**src/rtl/seg7_pkg.sv**
```systemverilog
// Shared constants, state encoding and slot-decode helpers for the
// six-digit multiplexed seven-segment scan driver.
package seg7_pkg;

    localparam logic [6:0] SEG_OFF    = 7'h7F;
    localparam int         NUM_DIGITS = 6;
    localparam logic [5:0] ANODES_OFF = 6'h3F;

    typedef enum logic {
        ST_BLANK = 1'b0,
        ST_DRIVE = 1'b1
    } scan_state_t;

    typedef logic [2:0] slot_t;

    function automatic logic [5:0] anode_mask(input slot_t slot);
        case (slot)
            3'd0:    anode_mask = 6'b111110;
            3'd1:    anode_mask = 6'b111101;
            3'd2:    anode_mask = 6'b111011;
            3'd3:    anode_mask = 6'b110111;
            3'd4:    anode_mask = 6'b101111;
            3'd5:    anode_mask = 6'b011111;
            default: anode_mask = ANODES_OFF;
        endcase
    endfunction

    // Snapshot layout is {digits_2, digits_1, digits_0}, low digit first.
    function automatic logic [6:0] slot_pattern(input logic [41:0] snap, input slot_t slot);
        case (slot)
            3'd0:    slot_pattern = snap[6:0];
            3'd1:    slot_pattern = snap[13:7];
            3'd2:    slot_pattern = snap[20:14];
            3'd3:    slot_pattern = snap[27:21];
            3'd4:    slot_pattern = snap[34:28];
            3'd5:    slot_pattern = snap[41:35];
            default: slot_pattern = SEG_OFF;
        endcase
    endfunction

endpackage

```
**src/rtl/seg7_scan_driver_if.sv**
```systemverilog
// Bundle of digit inputs and display outputs of the scan driver.
interface seg7_scan_driver_if;
    import seg7_pkg::*;

    logic [13:0] digits_0;
    logic [13:0] digits_1;
    logic [13:0] digits_2;
    logic        overload;
    logic [6:0]  segments;
    logic        dp;
    logic [5:0]  anodes;
    logic        frame_start;

    modport master (
        output digits_0, digits_1, digits_2, overload,
        input  segments, dp, anodes, frame_start
    );

    modport slave (
        input  digits_0, digits_1, digits_2, overload,
        output segments, dp, anodes, frame_start
    );

endinterface

```
**src/rtl/seg7_scan_driver_tick.sv**
```systemverilog
// Free-running slot-position counter; tick marks the last cycle of a slot.
module tick_divider #(
    parameter int CLK_DIV = 50000,
    parameter int COUNT_W = $clog2(CLK_DIV)
) (
    input  logic               clock,
    input  logic               reset,
    output logic [COUNT_W-1:0] count,
    output logic               tick
);

    assign tick = (count == COUNT_W'(CLK_DIV - 1));

    // Position within the current slot, wrapping at CLK_DIV.
    always_ff @(posedge clock) begin
        if (!reset) begin
            count <= {COUNT_W{1'b0}};
        end else if (tick) begin
            count <= {COUNT_W{1'b0}};
        end else begin
            count <= count + {{(COUNT_W-1){1'b0}}, 1'b1};
        end
    end

endmodule

```
**src/rtl/seg7_scan_driver.sv**
```systemverilog
// Six-slot multiplexed seven-segment scanner with per-frame input snapshot,
// leading blanking in every slot and overload blink on the answer digits.
module seg7_scan_driver
    import seg7_pkg::*;
#(
    parameter int CLK_DIV      = 50000,
    parameter int BLANK_CYCLES = 500,
    parameter int BLINK_FRAMES = 64
) (
    input  logic                 clock,
    input  logic                 reset,
    seg7_scan_driver_if.slave    bus
);

    localparam int COUNT_W = $clog2(CLK_DIV);
    localparam int BLINK_W = (BLINK_FRAMES > 1) ? $clog2(BLINK_FRAMES) : 1;

    logic [COUNT_W-1:0] pos_s;
    logic               slot_end_s;
    logic               frame_edge_s;
    logic [6:0]         drive_seg_s;
    logic               drive_dp_s;

    slot_t              slot_r;
    scan_state_t        state_r;
    logic [41:0]        snap_digits_r;
    logic               snap_ovl_r;
    logic [BLINK_W-1:0] blink_cnt_r;
    logic               blink_on_r;
    logic [6:0]         segments_r;
    logic               dp_r;
    logic [5:0]         anodes_r;
    logic               frame_start_r;

    tick_divider #(
        .CLK_DIV (CLK_DIV),
        .COUNT_W (COUNT_W)
    ) u_tick (
        .clock (clock),
        .reset (reset),
        .count (pos_s),
        .tick  (slot_end_s)
    );

    // pos_s/slot_r describe the cycle being loaded into the output registers.
    assign frame_edge_s = (pos_s == {COUNT_W{1'b0}}) && (slot_r == 3'd0);

    // Slot index advances on the last cycle of each slot.
    always_ff @(posedge clock) begin
        if (!reset) begin
            slot_r <= 3'd0;
        end else if (slot_end_s) begin
            slot_r <= (slot_r == 3'(NUM_DIGITS - 1)) ? 3'd0 : slot_r + 3'd1;
        end else begin
            slot_r <= slot_r;
        end
    end

    // Frame snapshot and blink phase; the first overloaded frame starts in the on phase.
    always_ff @(posedge clock) begin
        if (!reset) begin
            snap_digits_r <= {42{1'b1}};
            snap_ovl_r    <= 1'b0;
            blink_cnt_r   <= {BLINK_W{1'b0}};
            blink_on_r    <= 1'b1;
        end else if (frame_edge_s) begin
            snap_digits_r <= {bus.digits_2, bus.digits_1, bus.digits_0};
            snap_ovl_r    <= bus.overload;
            if (!bus.overload) begin
                blink_cnt_r <= {BLINK_W{1'b0}};
                blink_on_r  <= 1'b1;
            end else if (snap_ovl_r) begin
                if (blink_cnt_r == BLINK_W'(BLINK_FRAMES - 1)) begin
                    blink_cnt_r <= {BLINK_W{1'b0}};
                    blink_on_r  <= ~blink_on_r;
                end else begin
                    blink_cnt_r <= blink_cnt_r + {{(BLINK_W-1){1'b0}}, 1'b1};
                    blink_on_r  <= blink_on_r;
                end
            end else begin
                blink_cnt_r <= blink_cnt_r;
                blink_on_r  <= blink_on_r;
            end
        end else begin
            snap_digits_r <= snap_digits_r;
            snap_ovl_r    <= snap_ovl_r;
            blink_cnt_r   <= blink_cnt_r;
            blink_on_r    <= blink_on_r;
        end
    end

    // DRIVE-state segment and decimal-point values for the current slot.
    always_comb begin
        drive_seg_s = slot_pattern(snap_digits_r, slot_r);
        drive_dp_s  = 1'b1;
        if (snap_ovl_r && !blink_on_r && (slot_r >= 3'd4)) begin
            drive_seg_s = SEG_OFF;
        end else begin
            drive_seg_s = slot_pattern(snap_digits_r, slot_r);
        end
        if (snap_ovl_r && (slot_r == 3'd5)) begin
            drive_dp_s = 1'b0;
        end else begin
            drive_dp_s = 1'b1;
        end
    end

    // BLANK/DRIVE FSM with registered display outputs.
    always_ff @(posedge clock) begin
        if (!reset) begin
            state_r       <= ST_BLANK;
            segments_r    <= SEG_OFF;
            dp_r          <= 1'b1;
            anodes_r      <= ANODES_OFF;
            frame_start_r <= 1'b0;
        end else begin
            frame_start_r <= frame_edge_s;
            case (state_r)
                ST_BLANK: begin
                    if (pos_s == COUNT_W'(BLANK_CYCLES)) begin
                        state_r    <= ST_DRIVE;
                        segments_r <= drive_seg_s;
                        dp_r       <= drive_dp_s;
                        anodes_r   <= anode_mask(slot_r);
                    end else begin
                        state_r    <= ST_BLANK;
                        segments_r <= SEG_OFF;
                        dp_r       <= 1'b1;
                        anodes_r   <= ANODES_OFF;
                    end
                end
                ST_DRIVE: begin
                    if (pos_s == {COUNT_W{1'b0}}) begin
                        state_r    <= ST_BLANK;
                        segments_r <= SEG_OFF;
                        dp_r       <= 1'b1;
                        anodes_r   <= ANODES_OFF;
                    end else begin
                        state_r    <= ST_DRIVE;
                        segments_r <= drive_seg_s;
                        dp_r       <= drive_dp_s;
                        anodes_r   <= anode_mask(slot_r);
                    end
                end
                default: begin
                    state_r    <= ST_BLANK;
                    segments_r <= SEG_OFF;
                    dp_r       <= 1'b1;
                    anodes_r   <= ANODES_OFF;
                end
            endcase
        end
    end

    assign bus.segments    = segments_r;
    assign bus.dp          = dp_r;
    assign bus.anodes      = anodes_r;
    assign bus.frame_start = frame_start_r;

endmodule

```
**src/flat_wrapper.sv**
```systemverilog
// flat-port wrapper written by rule: the top's interface ports become plain ports
module seg7_scan_driver_flat import seg7_pkg::*;
#(
    parameter int CLK_DIV      = 50000,
    parameter int BLANK_CYCLES = 500,
    parameter int BLINK_FRAMES = 64
)
  (clock, reset, bus_digits_0, bus_digits_1, bus_digits_2, bus_overload, bus_segments, bus_dp, bus_anodes, bus_frame_start);
  seg7_scan_driver_if bus_i ();
  input  logic clock;
  input  logic reset;
  input wire logic [$bits(bus_i.digits_0)-1:0] bus_digits_0;
  input wire logic [$bits(bus_i.digits_1)-1:0] bus_digits_1;
  input wire logic [$bits(bus_i.digits_2)-1:0] bus_digits_2;
  input wire logic [$bits(bus_i.overload)-1:0] bus_overload;
  output wire logic [$bits(bus_i.segments)-1:0] bus_segments;
  output wire logic [$bits(bus_i.dp)-1:0] bus_dp;
  output wire logic [$bits(bus_i.anodes)-1:0] bus_anodes;
  output wire logic [$bits(bus_i.frame_start)-1:0] bus_frame_start;
  assign bus_i.digits_0 = bus_digits_0;
  assign bus_i.digits_1 = bus_digits_1;
  assign bus_i.digits_2 = bus_digits_2;
  assign bus_i.overload = bus_overload;
  assign bus_segments = bus_i.segments;
  assign bus_dp = bus_i.dp;
  assign bus_anodes = bus_i.anodes;
  assign bus_frame_start = bus_i.frame_start;
  seg7_scan_driver #(.CLK_DIV(CLK_DIV), .BLANK_CYCLES(BLANK_CYCLES), .BLINK_FRAMES(BLINK_FRAMES)) u_core (.clock(clock), .reset(reset), .bus(bus_i));
endmodule
```
**config.mk**
```make
export PLATFORM = ihp-sg13g2
export DESIGN_NAME = seg7_scan_driver_flat
export DESIGN_NICKNAME = d
export VERILOG_FILES = /design/src/rtl/seg7_pkg.sv /design/src/rtl/seg7_scan_driver_if.sv /design/src/rtl/seg7_scan_driver_tick.sv /design/src/rtl/seg7_scan_driver.sv /design/src/flat_wrapper.sv
export SDC_FILE = /design/constraint.sdc
export NUM_CORES = 1
export LEC_CHECK = 0
export BUFFER_PORTS_ARGS = -buffer_cell sg13g2_buf_2
export CORE_MARGIN = 22
export CORE_UTILIZATION = 52
export CTS_CLUSTER_DIAMETER = 60
export DETAILED_ROUTE_END_ITERATION = 10
export GPL_TIMING_DRIVEN = 0
export PLACE_DENSITY = 0.74
export SLEW_MARGIN = 30
export SYNTH_ARGS = -nofsm -noshare
export SYNTH_HDL_FRONTEND = slang
export SYNTH_SLANG_ARGS = --single-unit
```
**constraint.sdc**
```tcl
create_clock -name clock -period 1.1 [get_ports clock]
set_input_delay 0.165 -clock clock [delete_from_list [all_inputs] [get_ports clock]]
set_output_delay 0.165 -clock clock [all_outputs]
set_load 0.05 [all_outputs]
```
==> summary.txt, run 1 <==
failing checks - max-fanout violations, negative setup slack
combinational power share - 15.3%
max-fanout violation count - 1
Die ar. - 26,700 µm²
CP required - 1.30 ns
vias per cell - 5.66
Area growth, synth to finish - 41.7%
RSZ-0062 raised after global routing - yes
CTS sink count - 85
gpl congestion - 0.514
antenna violations before repair - 0
CTS clk-pin slew, worst paths - 0.04 ns
net switching power - 1430 µW
Mapped Avg Cell Area - 17.4 µm²
Total GRT Usage - 8.41%
most frequent cells in the layout - tiehi, dfrbpq_1, buf_2
simple-gate share of the synthesized area - 28.4%
PD cells - 711 nW/µm²
register area share after synthesis - 56.0%
peak supply drop - 8.63 mV
setup_tns - -12.30 ns
Initial Util - 53.3%
Hold Path Class - in -> reg
relative slew slack - 88.6%
multiplexer area fraction after synthesis - 4.49%
TritonCTS Buffers - 17
period utilization - 122%
commonest non-fill, non-tap cell in the layout - tiehi
first-pass GRT wire length - 24,900 µm
hold slack - 0.0198 ns
Post-DRT Antenna Nets - 0
Final Hold Fails - 0
outcome - finished, violations left
#FFs+latches synth - 85
vias in the first global route - 3,704
CP Max Fanout - 8
largest net degree at the start of global routing - 17
row cnt - 31
flop2flop setup slack - -0.25 ns
DRC viols - 0
share of layout cells above drive strength 1 - 30.7%
Setup crit end kind - flip-flop
Buffers on Ports - 58
# fillers - 579
# diodes - 0
Sw Share - 19.1%
Taps Inserted - 0
Die Y - 164 µm
# Max-Cap Violations - 0
P_leak - 0.300 µW
clk buf depth - 2
Worst-Margin Slew - 0.286 ns
Critical Path AT - 1.54 ns
Iteration-0 DRC Markers - 328
TritonCTS clock tree - built
CORE AREA - 13,900 µm²
fmax - 0.742 GHz
final core utilization - 75.5%
post-synthesis xor/xnor area fraction - 3.52%
crit path kind - reg -> reg
Avg WL per Cell - 26.2 µm
Cells after Synth - 426
vias after detailed routing - 3,725
largest family of logic cells by synthesized area - simple AND/OR/NAND/NOR gates
pre-CTS WS - -0.544 ns
worst setup margin - -0.247 ns
final slew viol count - 0
clk root buf - buf_4
compound-gate portion of the synthesized area - 3.15%
startpoint types - flip-flop
DRT Pass-1 Iters - 5
clock latency on the worst-skew pair - 0.33 ns
layout net count - 690
# H-tree levels - 4
min Tclk post-route - 1.35 ns
gr ovfl total - 0
post-synthesis cell area - 7430 µm²
Reg power frac - 57.9%
Synth Warn # - 1
Internal - 6060 µW
clock skew - 0.00525 ns
die width - 164 µm
Routed WL - 17,300 µm
Setup violations, final - 83
Clock Power Share - 26.9%
dpl hpwl - 11,700 µm
Cell variety after synth - 32
I/O pin cnt - 60
-- registers in the layout, summed over array words and instances, names as in the netlist --
| signal | flops |
|---|---|
| u_core.snap_digits_r | 42 |
| u_core.u_tick.count | 16 |
| u_core.bus.segments | 7 |
| u_core.blink_cnt_r | 6 |
| u_core.bus.anodes | 6 |
| u_core.slot_r | 3 |
| u_core.blink_on_r | 1 |
| u_core.bus.dp | 1 |
| u_core.bus.frame_start | 1 |
| u_core.snap_ovl_r | 1 |
| u_core.state_r | 1 |
-- worst max-delay path, stage by stage (launching register included) --
cell and delay (ns):
dfrbpq_2 0.19, nor4_2 0.19, nand3_1 0.12, buf_4 0.11, or2_1 0.12, buf_8 0.11
buf_16 0.08, buf_16 0.08, buf_2 0.07, nand2_2 0.04, nand3_1 0.09
-- cells in the mapped netlist, drive strengths merged --
| cell | number | area share (%) |
|---|---|---|
| nand3 | 62 | 7.6 |
| tiehi | 1 | 0.098 |
| or4 | 2 | 0.39 |
| xor2 | 7 | 1.4 |
| buf | 30 | 3.5 |
| nor4 | 7 | 1.3 |
| or2 | 2 | 0.24 |
| nand3b | 1 | 0.17 |
| and4 | 6 | 1.2 |
| nand2 | 102 | 10 |
| inv | 11 | 0.81 |
| nor2b | 2 | 0.24 |
| nand2b | 4 | 0.49 |
| nor3 | 8 | 1.2 |
| nand4 | 8 | 1.2 |
| a21oi | 5 | 0.68 |
| dfrbpq | 85 | 56 |
| o21ai | 7 | 0.85 |
| mux4 | 4 | 2.1 |
| a221oi | 3 | 0.59 |
| mux2 | 10 | 2.4 |
| nor2 | 29 | 2.8 |
| and2 | 8 | 0.98 |
| a22oi | 7 | 1.0 |
| or3 | 1 | 0.17 |
| and3 | 3 | 0.51 |
| xnor2 | 11 | 2.1 |
-- logic make-up (layout without fill, tap and decap cells) --
| family | after synthesis | count (layout) |
|---|---|---|
| compound gates | 22 | 22 |
| xor+xnor | 18 | 18 |
| buf+inv | 41 | 189 |
| flops | 85 | 85 |
| mux | 14 | 14 |
| other cells | 1 | 85 |
| simple gates | 245 | 245 |
-- per-layer routing --
layer / wire length (µm) / global-route usage [%]
Metal3: 7070 / 12.8
Metal5: 0 / 0
Metal4: 1060 / 0.207
Metal2: 9150 / 21.7
-- repair_timing --
| item | in CTS | in global routing |
|---|---|---|
| setup buffers | 47 | 12 |
| gates resized for setup | 94 | 57 |
| endpoints found under the setup margin | 81 | 83 |
| pin swaps | 32 | 23 |
| endpoints found under the hold margin | 0 | 1 |
| hold buffers | 0 | 1 |
-- final cells by class --
| cell class | count | area (µm²) | share of cell area, % |
|---|---|---|---|
| Buffer | 28 | 475 | 4.51 |
| Timing Repair Buffer | 118 | 1520 | 14.4 |
| Clock inverter | 11 | 59.9 | 0.569 |
| Tie cell | 85 | 617 | 5.86 |
| Inverter | 11 | 59.9 | 0.569 |
| Clock buffer | 21 | 421 | 4.00 |
| Sequential cell | 85 | 4180 | 39.7 |
| Multi-Input combinational cell | 299 | 3200 | 30.3 |
-- worst paths after layout --
path                              endpoint  cells after the start                     start
setup reg to reg  u_core.snap_digits_r[13]                     10   u_core.u_tick.count[12]
hold reg to reg   u_core.snap_digits_r[23]                      2  u_core.snap_digits_r[23]
setup / recovery  u_core.snap_digits_r[13]                     10   u_core.u_tick.count[12]
hold / removal    u_core.snap_digits_r[18]                      3           bus_digits_1[4]
-- power by group through the flow --
stage	registers (µW)	logic [µW]	clock network, µW
after global routing	4340	1220	2140
after detailed placement	4360	619	0
after CTS	4320	944	2020
final	4330	1140	2010
after floorplan	4330	413	0
after global placement	4350	563	0
-- metrics by stage --
step	power, µW	instances	area [µm²]
3_3_place_gp	4910	568	8650
4_1_cts	7290	647	10100
5_1_grt	7700	658	10500
3_5_place_dp	4970	592	8820
6_report	7480	658	10500
2_1_floorplan	4740	510	8120
Power figures use the tool's default switching activity.
==> run 2, diff against run 1 <==
Settings changed: ABC_AREA set to 1, CORE_UTILIZATION 52 to 51, PLACE_DENSITY 0.74 to 0.73, TNS_END_PERCENT set to 10.
==> run 2 against run 1 <==
The run still ends with max-fanout violations, negative setup slack unresolved. Register-to-register slack better by 0.099 ns. Non-clock buffer count is 16 lower. Critical path type unchanged. Worst setup slack better by 0.099 ns. Combinational power is 32% lower. Largest power group unchanged. Highest routed layer is now Metal5. Area after synthesis is 3.7% lower.
==> summary.txt, run 2 <==
DRT Pass-1 Iters - 4 (was 5)
# diodes - 0 (unchanged)
min-delay src - reset (was bus_digits_1[4])
RR Startpoint - u_core.u_tick.count[3] (was u_core.u_tick.count[12])
Synth Warn # - 1 (unchanged)
largest area contributor in the netlist - dfrbpq_1 (unchanged)
final slew viol count - 0 (unchanged)
gr ovfl total - 0 (unchanged)
relative slew slack - 90.0% (was 88.6%)
CP required - 1.30 ns (about the same)
CTS clk-pin slew, worst paths - 0.03 ns (was 0.04 ns)
CTS sink count - 85 (unchanged)
Mapped Avg Cell Area - 16.1 µm² (was 17.4 µm²)
vias per cell - 5.41 (was 5.66)
max reg flops - 42 (unchanged)
Critical Path AT - 1.45 ns (was 1.54 ns)
Finished Layout Cells - 671 (was 658)
Final Hold Fails - 0 (unchanged)
PD cells - 702 nW/µm² (was 711 nW/µm²)
Metal3 wire length - 6730 µm (was 7070 µm)
Initial Util - 51.7% (was 53.3%)
TritonCTS Buffers - 17 (unchanged)
most common cell in the netlist - dfrbpq_1 (was nand2_1)
#FFs+latches synth - 85 (unchanged)
TritonCTS clock tree - built (unchanged)
# Max-Cap Violations - 0 (unchanged)
vias after detailed routing - 3,627 (was 3,725)
antenna violations before repair - 0 (unchanged)
CP Max Fanout - 4 (was 8)
commonest non-fill, non-tap cell in the layout - tiehi (unchanged)
I/O pin cnt - 60 (unchanged)
Avg WL per Cell - 22.9 µm (was 26.2 µm)
dpl hpwl - 11,100 µm (was 11,700 µm)
peak supply drop - 12.7 mV (was 8.63 mV)
min Tclk post-route - 1.25 ns (was 1.35 ns)
Post-DRT Antenna Nets - 0 (unchanged)
layout net count - 707 (was 690)
Metal4 Wirelength - 521 µm (was 1060 µm)
die width - 162 µm (was 164 µm)
clock skew - 0.00549 ns (was 0.00525 ns)
share of layout cells above drive strength 1 - 26.8% (was 30.7%)
vias in the first global route - 3,746 (was 3,704)
largest family of logic cells by synthesized area - simple AND/OR/NAND/NOR gates (unchanged)
Worst-Margin Slew - 0.250 ns (was 0.286 ns)
# H-tree levels - 4 (unchanged)
commonest cells in the synthesized netlist - dfrbpq_1, inv_1, a21oi_1, o21ai_1, nand2_1 (was nand2_1, dfrbpq_1, nand3_1)
compound-gate portion of the synthesized area - 16.4% (was 3.15%)
Hold Path Class - in -> reg (unchanged)
fmax - 0.801 GHz (was 0.742 GHz)
largest net degree at the start of global routing - 17 (unchanged)
post-synthesis xor/xnor area fraction - 0% (was 3.52%)
Buffers on Ports - 59 (was 58)
Synth Flop Type - dfrbpq_1 (unchanged)
gpl congestion - 0.523 (was 0.514)
post-synthesis cell area - 7160 µm² (was 7430 µm²)
multiplexer area fraction after synthesis - 0% (was 4.49%)
failing checks - max-fanout violations, negative setup slack (unchanged)
Top reg by flops - u_core.snap_digits_r (unchanged)
max-fanout violation count - 1 (unchanged)
clock latency on the worst-skew pair - 0.33 ns (about the same)
Iteration-0 DRC Markers - 201 (was 328)
period utilization - 114% (was 122%)
Total GRT Usage - 7.93% (was 8.41%)
simple-gate share of the synthesized area - 16.7% (was 28.4%)
Die ar. - 26,400 µm² (was 26,700 µm²)
crit path launch - u_core.u_tick.count[3] (was u_core.u_tick.count[12])
Cell variety after synth - 26 (was 32)
post-placement cell count - 609 (was 592)
Cells after Synth - 446 (was 426)
Area growth, synth to finish - 39.2% (was 41.7%)
P_leak - 0.320 µW (was 0.300 µW)
setup_tns - -7.71 ns (was -12.30 ns)
top cell type's share of synthesized area - 58.2% (was 56.0%)
RSZ-0062 raised after global routing - yes (unchanged)
register area share after synthesis - 58.2% (was 56.0%)
crit path kind - reg -> reg (unchanged)
Setup violations, final - 75 (was 83)
WL Metal2 - 8070 µm (was 9150 µm)
CORE AREA - 13,800 µm² (was 13,900 µm²)
worst setup margin - -0.149 ns (was -0.247 ns)
DRC viols - 0 (unchanged)
Taps Inserted - 0 (unchanged)
startpoint types - flip-flop (unchanged)
Routed WL - 15,300 µm (was 17,300 µm)
most frequent cells in the layout - tiehi, inv_1, dfrbpq_1 (was tiehi, dfrbpq_1, buf_2)
Area contributors post-synth - dfrbpq_1, a21oi_1, o21ai_1 (was dfrbpq_1, nand2_1, nand3_1)
Die Y - 162 µm (was 164 µm)
clk buf depth - 2 (unchanged)
row cnt - 31 (unchanged)
clk root buf - buf_4 (unchanged)
outcome - finished, violations left (unchanged)
Setup crit end kind - flip-flop (unchanged)
first-pass GRT wire length - 23,600 µm (was 24,900 µm)
==> run 2: changes by cell type in the layout (fill, tap and decap cells not counted), sizes merged, moves of 8 or more <==
cell and delta:
inv +70, nand2 -56, a21oi +49, nand3 -49
o21ai +47, buf -19, nor3 +18, xnor2 -11
mux2 -10, a221oi +8
==> run 2: final cells by class <==
type | count | area (µm²)
flip-flops and latches | 85 | 4180
fillers | 609 | 3870
multi-input cells | 262 | 2510
repair buffers | 113 | 1340
tie cells | 85 | 617
inverters | 81 | 484
clock buffers | 17 | 392
plain buffers | 17 | 376
clock inverters | 11 | 59.9
==> run 2: layer usage <==
layer / track usage (%) / share of wire [%]
Metal5: 0 / 0.072
Metal4: 0.330 / 3.4
Metal3: 12.7 / 44
Metal2: 19.5 / 53
==> run 2: worst paths after layout <==
path	end	slack [ns]	cells past startpoint
worst max register to register	u_core.slot_r[0]	-0.15	11
worst max-delay path	u_core.slot_r[0]	-0.15	11
worst min-delay path	u_core.snap_ovl_r	0.03	3
worst min register to register	u_core.u_tick.count[0]	0.26	1
==> run 2: kinds of logic after synthesis <==
| group | Yosys count |
|---|---|
| compound gates | 122 |
| buf+inv | 98 |
| flops | 85 |
| other cells | 1 |
| simple gates | 140 |
==> run 2: critical path, stage by stage, from the launching register on <==
cell	delay, ns
dfrbpq_2	0.19
inv_2	0.03
buf_1	0.07
nor3_2	0.13
buf_2	0.12
buf_1	0.07
buf_1	0.08
nand4_1	0.10
buf_4	0.12
buf_8	0.08
and2_1	0.07
nor3_1	0.07
==> run 2: metrics by stage <==
| step | setup WS (ns) | hold WS (ns) | power (µW) | utilization, % | instance area [µm²] |
|---|---|---|---|---|---|
| 2_1_floorplan | -0.0193 | 0.252 | 4620 | - | 7770 |
| 3_3_place_gp | -0.303 | 0.272 | 4770 | 60.0 | 8300 |
| 3_5_place_dp | -0.546 | 0.276 | 4820 | 61.1 | 8450 |
| 4_1_cts | -0.130 | 0.0208 | 6980 | 70.1 | 9700 |
| 5_1_grt | -0.252 | 0.0151 | 7230 | 72.0 | 9970 |
| 6_report | -0.149 | 0.0326 | 6990 | 72.0 | 9970 |
==> run 2: report_power, final <==
group          internal (µW)  switching (µW)
clock network           1130             806
registers               4220            65.4
logic                    407             367
total                   5760            1240
==> run 2: timing repair <==
item	CTS	global route
setup buffers	22	12
hold endpoints to repair	0	0
gates resized for setup	95	30
setup endpoints to repair	79	82
pin swaps	11	20
hold buffers	0	0
==> run 3, diff against run 2 <==
Settings changed: CAP_MARGIN set to 20, SKIP_CTS_REPAIR_TIMING set to 1.
==> run 3 against run 2 <==
Highest routed layer unchanged. Power fell by 0.44%. Critical path depth fell by 2. Sequential power barely moved. Fmax fell by 5.8%. Non-clock buffer count fell by 17. Wire length fell by 4.1%. Die area did not move. The flow still finishes with violations (max-fanout violations, negative setup slack).
==> summary.txt, run 3 (same netlist as run 2, synthesis figures left out) <==
outcome - finished, violations left (unchanged)
failing checks - max-fanout violations, negative setup slack (unchanged)
Initial Util - 51.7% (unchanged)
share of layout cells above drive strength 1 - 23.4% (was 26.8%)
startpoint types - flip-flop (unchanged)
Taps Inserted - 0 (unchanged)
Critical Path AT - 1.54 ns (was 1.45 ns)
Buffers on Ports - 59 (unchanged)
# Max-Cap Violations - 0 (unchanged)
PD cells - 721 nW/µm² (was 702 nW/µm²)
Post-DRT Antenna Nets - 0 (unchanged)
Setup violations, final - 78 (was 75)
Finished Layout Cells - 654 (was 671)
min Tclk post-route - 1.33 ns (was 1.25 ns)
hold slack - 0.0286 ns (was 0.0326 ns)
final slew viol count - 0 (unchanged)
Metal3 wire length - 6560 µm (was 6730 µm)
setup_tns - -8.13 ns (was -7.71 ns)
Avg WL per Cell - 22.5 µm (was 22.9 µm)
# H-tree levels - 4 (unchanged)
DRC viols - 0 (unchanged)
placed cell areas - 8450 µm² (unchanged)
largest net degree at the start of global routing - 17 (unchanged)
max-fanout violation count - 1 (unchanged)
Final Hold Fails - 0 (unchanged)
layout net count - 690 (was 707)
TritonCTS Buffers - 17 (unchanged)
CP required - 1.32 ns (was 1.30 ns)
Metal4 Wirelength - 437 µm (was 521 µm)
clock latency on the worst-skew pair - 0.34 ns (was 0.33 ns)
CP Max Fanout - 6 (was 4)
peak supply drop - 7.74 mV (was 12.7 mV)
period utilization - 120% (was 114%)
crit path kind - reg -> reg (unchanged)
register area - 4180 µm² (about the same)
most frequent cells in the layout - tiehi, inv_1, dfrbpq_1 (unchanged)
pre-CTS WS - -0.546 ns (unchanged)
vias per cell - 5.31 (was 5.41)
I/O pin cnt - 60 (unchanged)
CORE AREA - 13,800 µm² (unchanged)
design area - 9660 µm² (was 9970 µm²)
RSZ-0062 raised after global routing - yes (unchanged)
post-placement cell count - 609 (unchanged)
vias in the first global route - 3,609 (was 3,746)
Top reg by flops - u_core.snap_digits_r (unchanged)
Setup crit end kind - flip-flop (unchanged)
die width - 162 µm (unchanged)
vias after detailed routing - 3,470 (was 3,627)
CTS sink count - 85 (unchanged)
clk buf depth - 2 (unchanged)
relative slew slack - 86.2% (was 90.0%)
P_leak - 0.330 µW (was 0.320 µW)
Area growth, synth to finish - 34.9% (was 39.2%)
worst setup margin - -0.225 ns (was -0.149 ns)
flop2flop setup slack - -0.23 ns (was -0.15 ns)
gr ovfl total - 0 (unchanged)
Die ar. - 26,400 µm² (unchanged)
# fillers - 642 (was 609)
# diodes - 0 (unchanged)
commonest non-fill, non-tap cell in the layout - tiehi (unchanged)
fmax - 0.755 GHz (was 0.801 GHz)
TritonCTS clock tree - built (unchanged)
max reg flops - 42 (unchanged)
area of the multi-input gates - 2450 µm² (was 2510 µm²)
WL Metal2 - 7710 µm (was 8070 µm)
clock skew - 0.00356 ns (was 0.00549 ns)
row cnt - 31 (unchanged)
first-pass GRT wire length - 22,500 µm (was 23,600 µm)
Iteration-0 DRC Markers - 219 (was 201)
hold path cells - 3 (unchanged)
gpl congestion - 0.523 (unchanged)
CTS clk-pin slew, worst paths - 0.04 ns (was 0.03 ns)
Reg2Reg Depth - 9 (was 11)
antenna violations before repair - 0 (unchanged)
Total GRT Usage - 7.60% (was 7.93%)
dpl hpwl - 11,100 µm (unchanged)
Die Y - 162 µm (unchanged)
Routed WL - 14,700 µm (was 15,300 µm)
Hold Path Class - in -> reg (unchanged)
clk root buf - buf_4 (unchanged)
DRT Pass-1 Iters - 4 (unchanged)
Worst-Margin Slew - 0.347 ns (was 0.250 ns)
-- run 3: cell count changes in the layout (fill, tap and decap cells not counted), moves of 3 or more --
| cell | before | now |
|---|---|---|
| a21oi_2 | 8 | 5 |
| inv_1 | 76 | 80 |
| inv_2 | 12 | 7 |
| nand2_2 | 18 | 10 |
| nand2_1 | 28 | 36 |
| a21oi_1 | 46 | 49 |
| buf_1 | 36 | 24 |
-- run 3: cell type report --
type / count / area share, %
buffer: 17 / 3.51
clock buffer: 17 / 4.06
clock inverter: 11 / 0.620
inverter: 81 / 4.98
multi-input combinational: 262 / 25.4
sequential: 85 / 43.3
tie: 85 / 6.39
timing repair buffer: 96 / 11.8
-- run 3: metrics by stage --
stage          total power, µW  util (%)
2_1_floorplan             4620         -
3_3_place_gp              4770      60.0
3_5_place_dp              4820      61.1
4_1_cts                   6750      64.3
5_1_grt                   7190      69.8
6_report                  6960      69.8
-- run 3: power by group --
group	switching [µW]	internal (µW)
registers	65.6	4220
logic	355	384
clock network	809	1130
-- run 3: worst paths after layout --
kind / start / to
worst max-delay path: u_core.u_tick.count[0] / u_core.u_tick.count[14]
worst min register to register: u_core.u_tick.count[0] / u_core.u_tick.count[0]
worst min-delay path: reset / u_core.snap_ovl_r
worst max register to register: u_core.u_tick.count[0] / u_core.u_tick.count[14]
-- run 3: critical path, cell delays in order, from the launching register on --
cell and delay [ns]:
dfrbpq_2 0.20, nand2_2 0.06, nor3_2 0.19, nand4_1 0.15, buf_2 0.12, nor4_2 0.19, nand3_1 0.15, buf_1 0.09
nand2_1 0.03, a21oi_1 0.03
-- run 3: layer usage --
metal	vias to the layer above	share of wire [%]	global-route usage (%)
Metal5	-	0.020	0
Metal4	2	3.0	0.348
Metal3	61	45	12.4
Metal2	1537	52	18.3
Metal1	1870	-	-
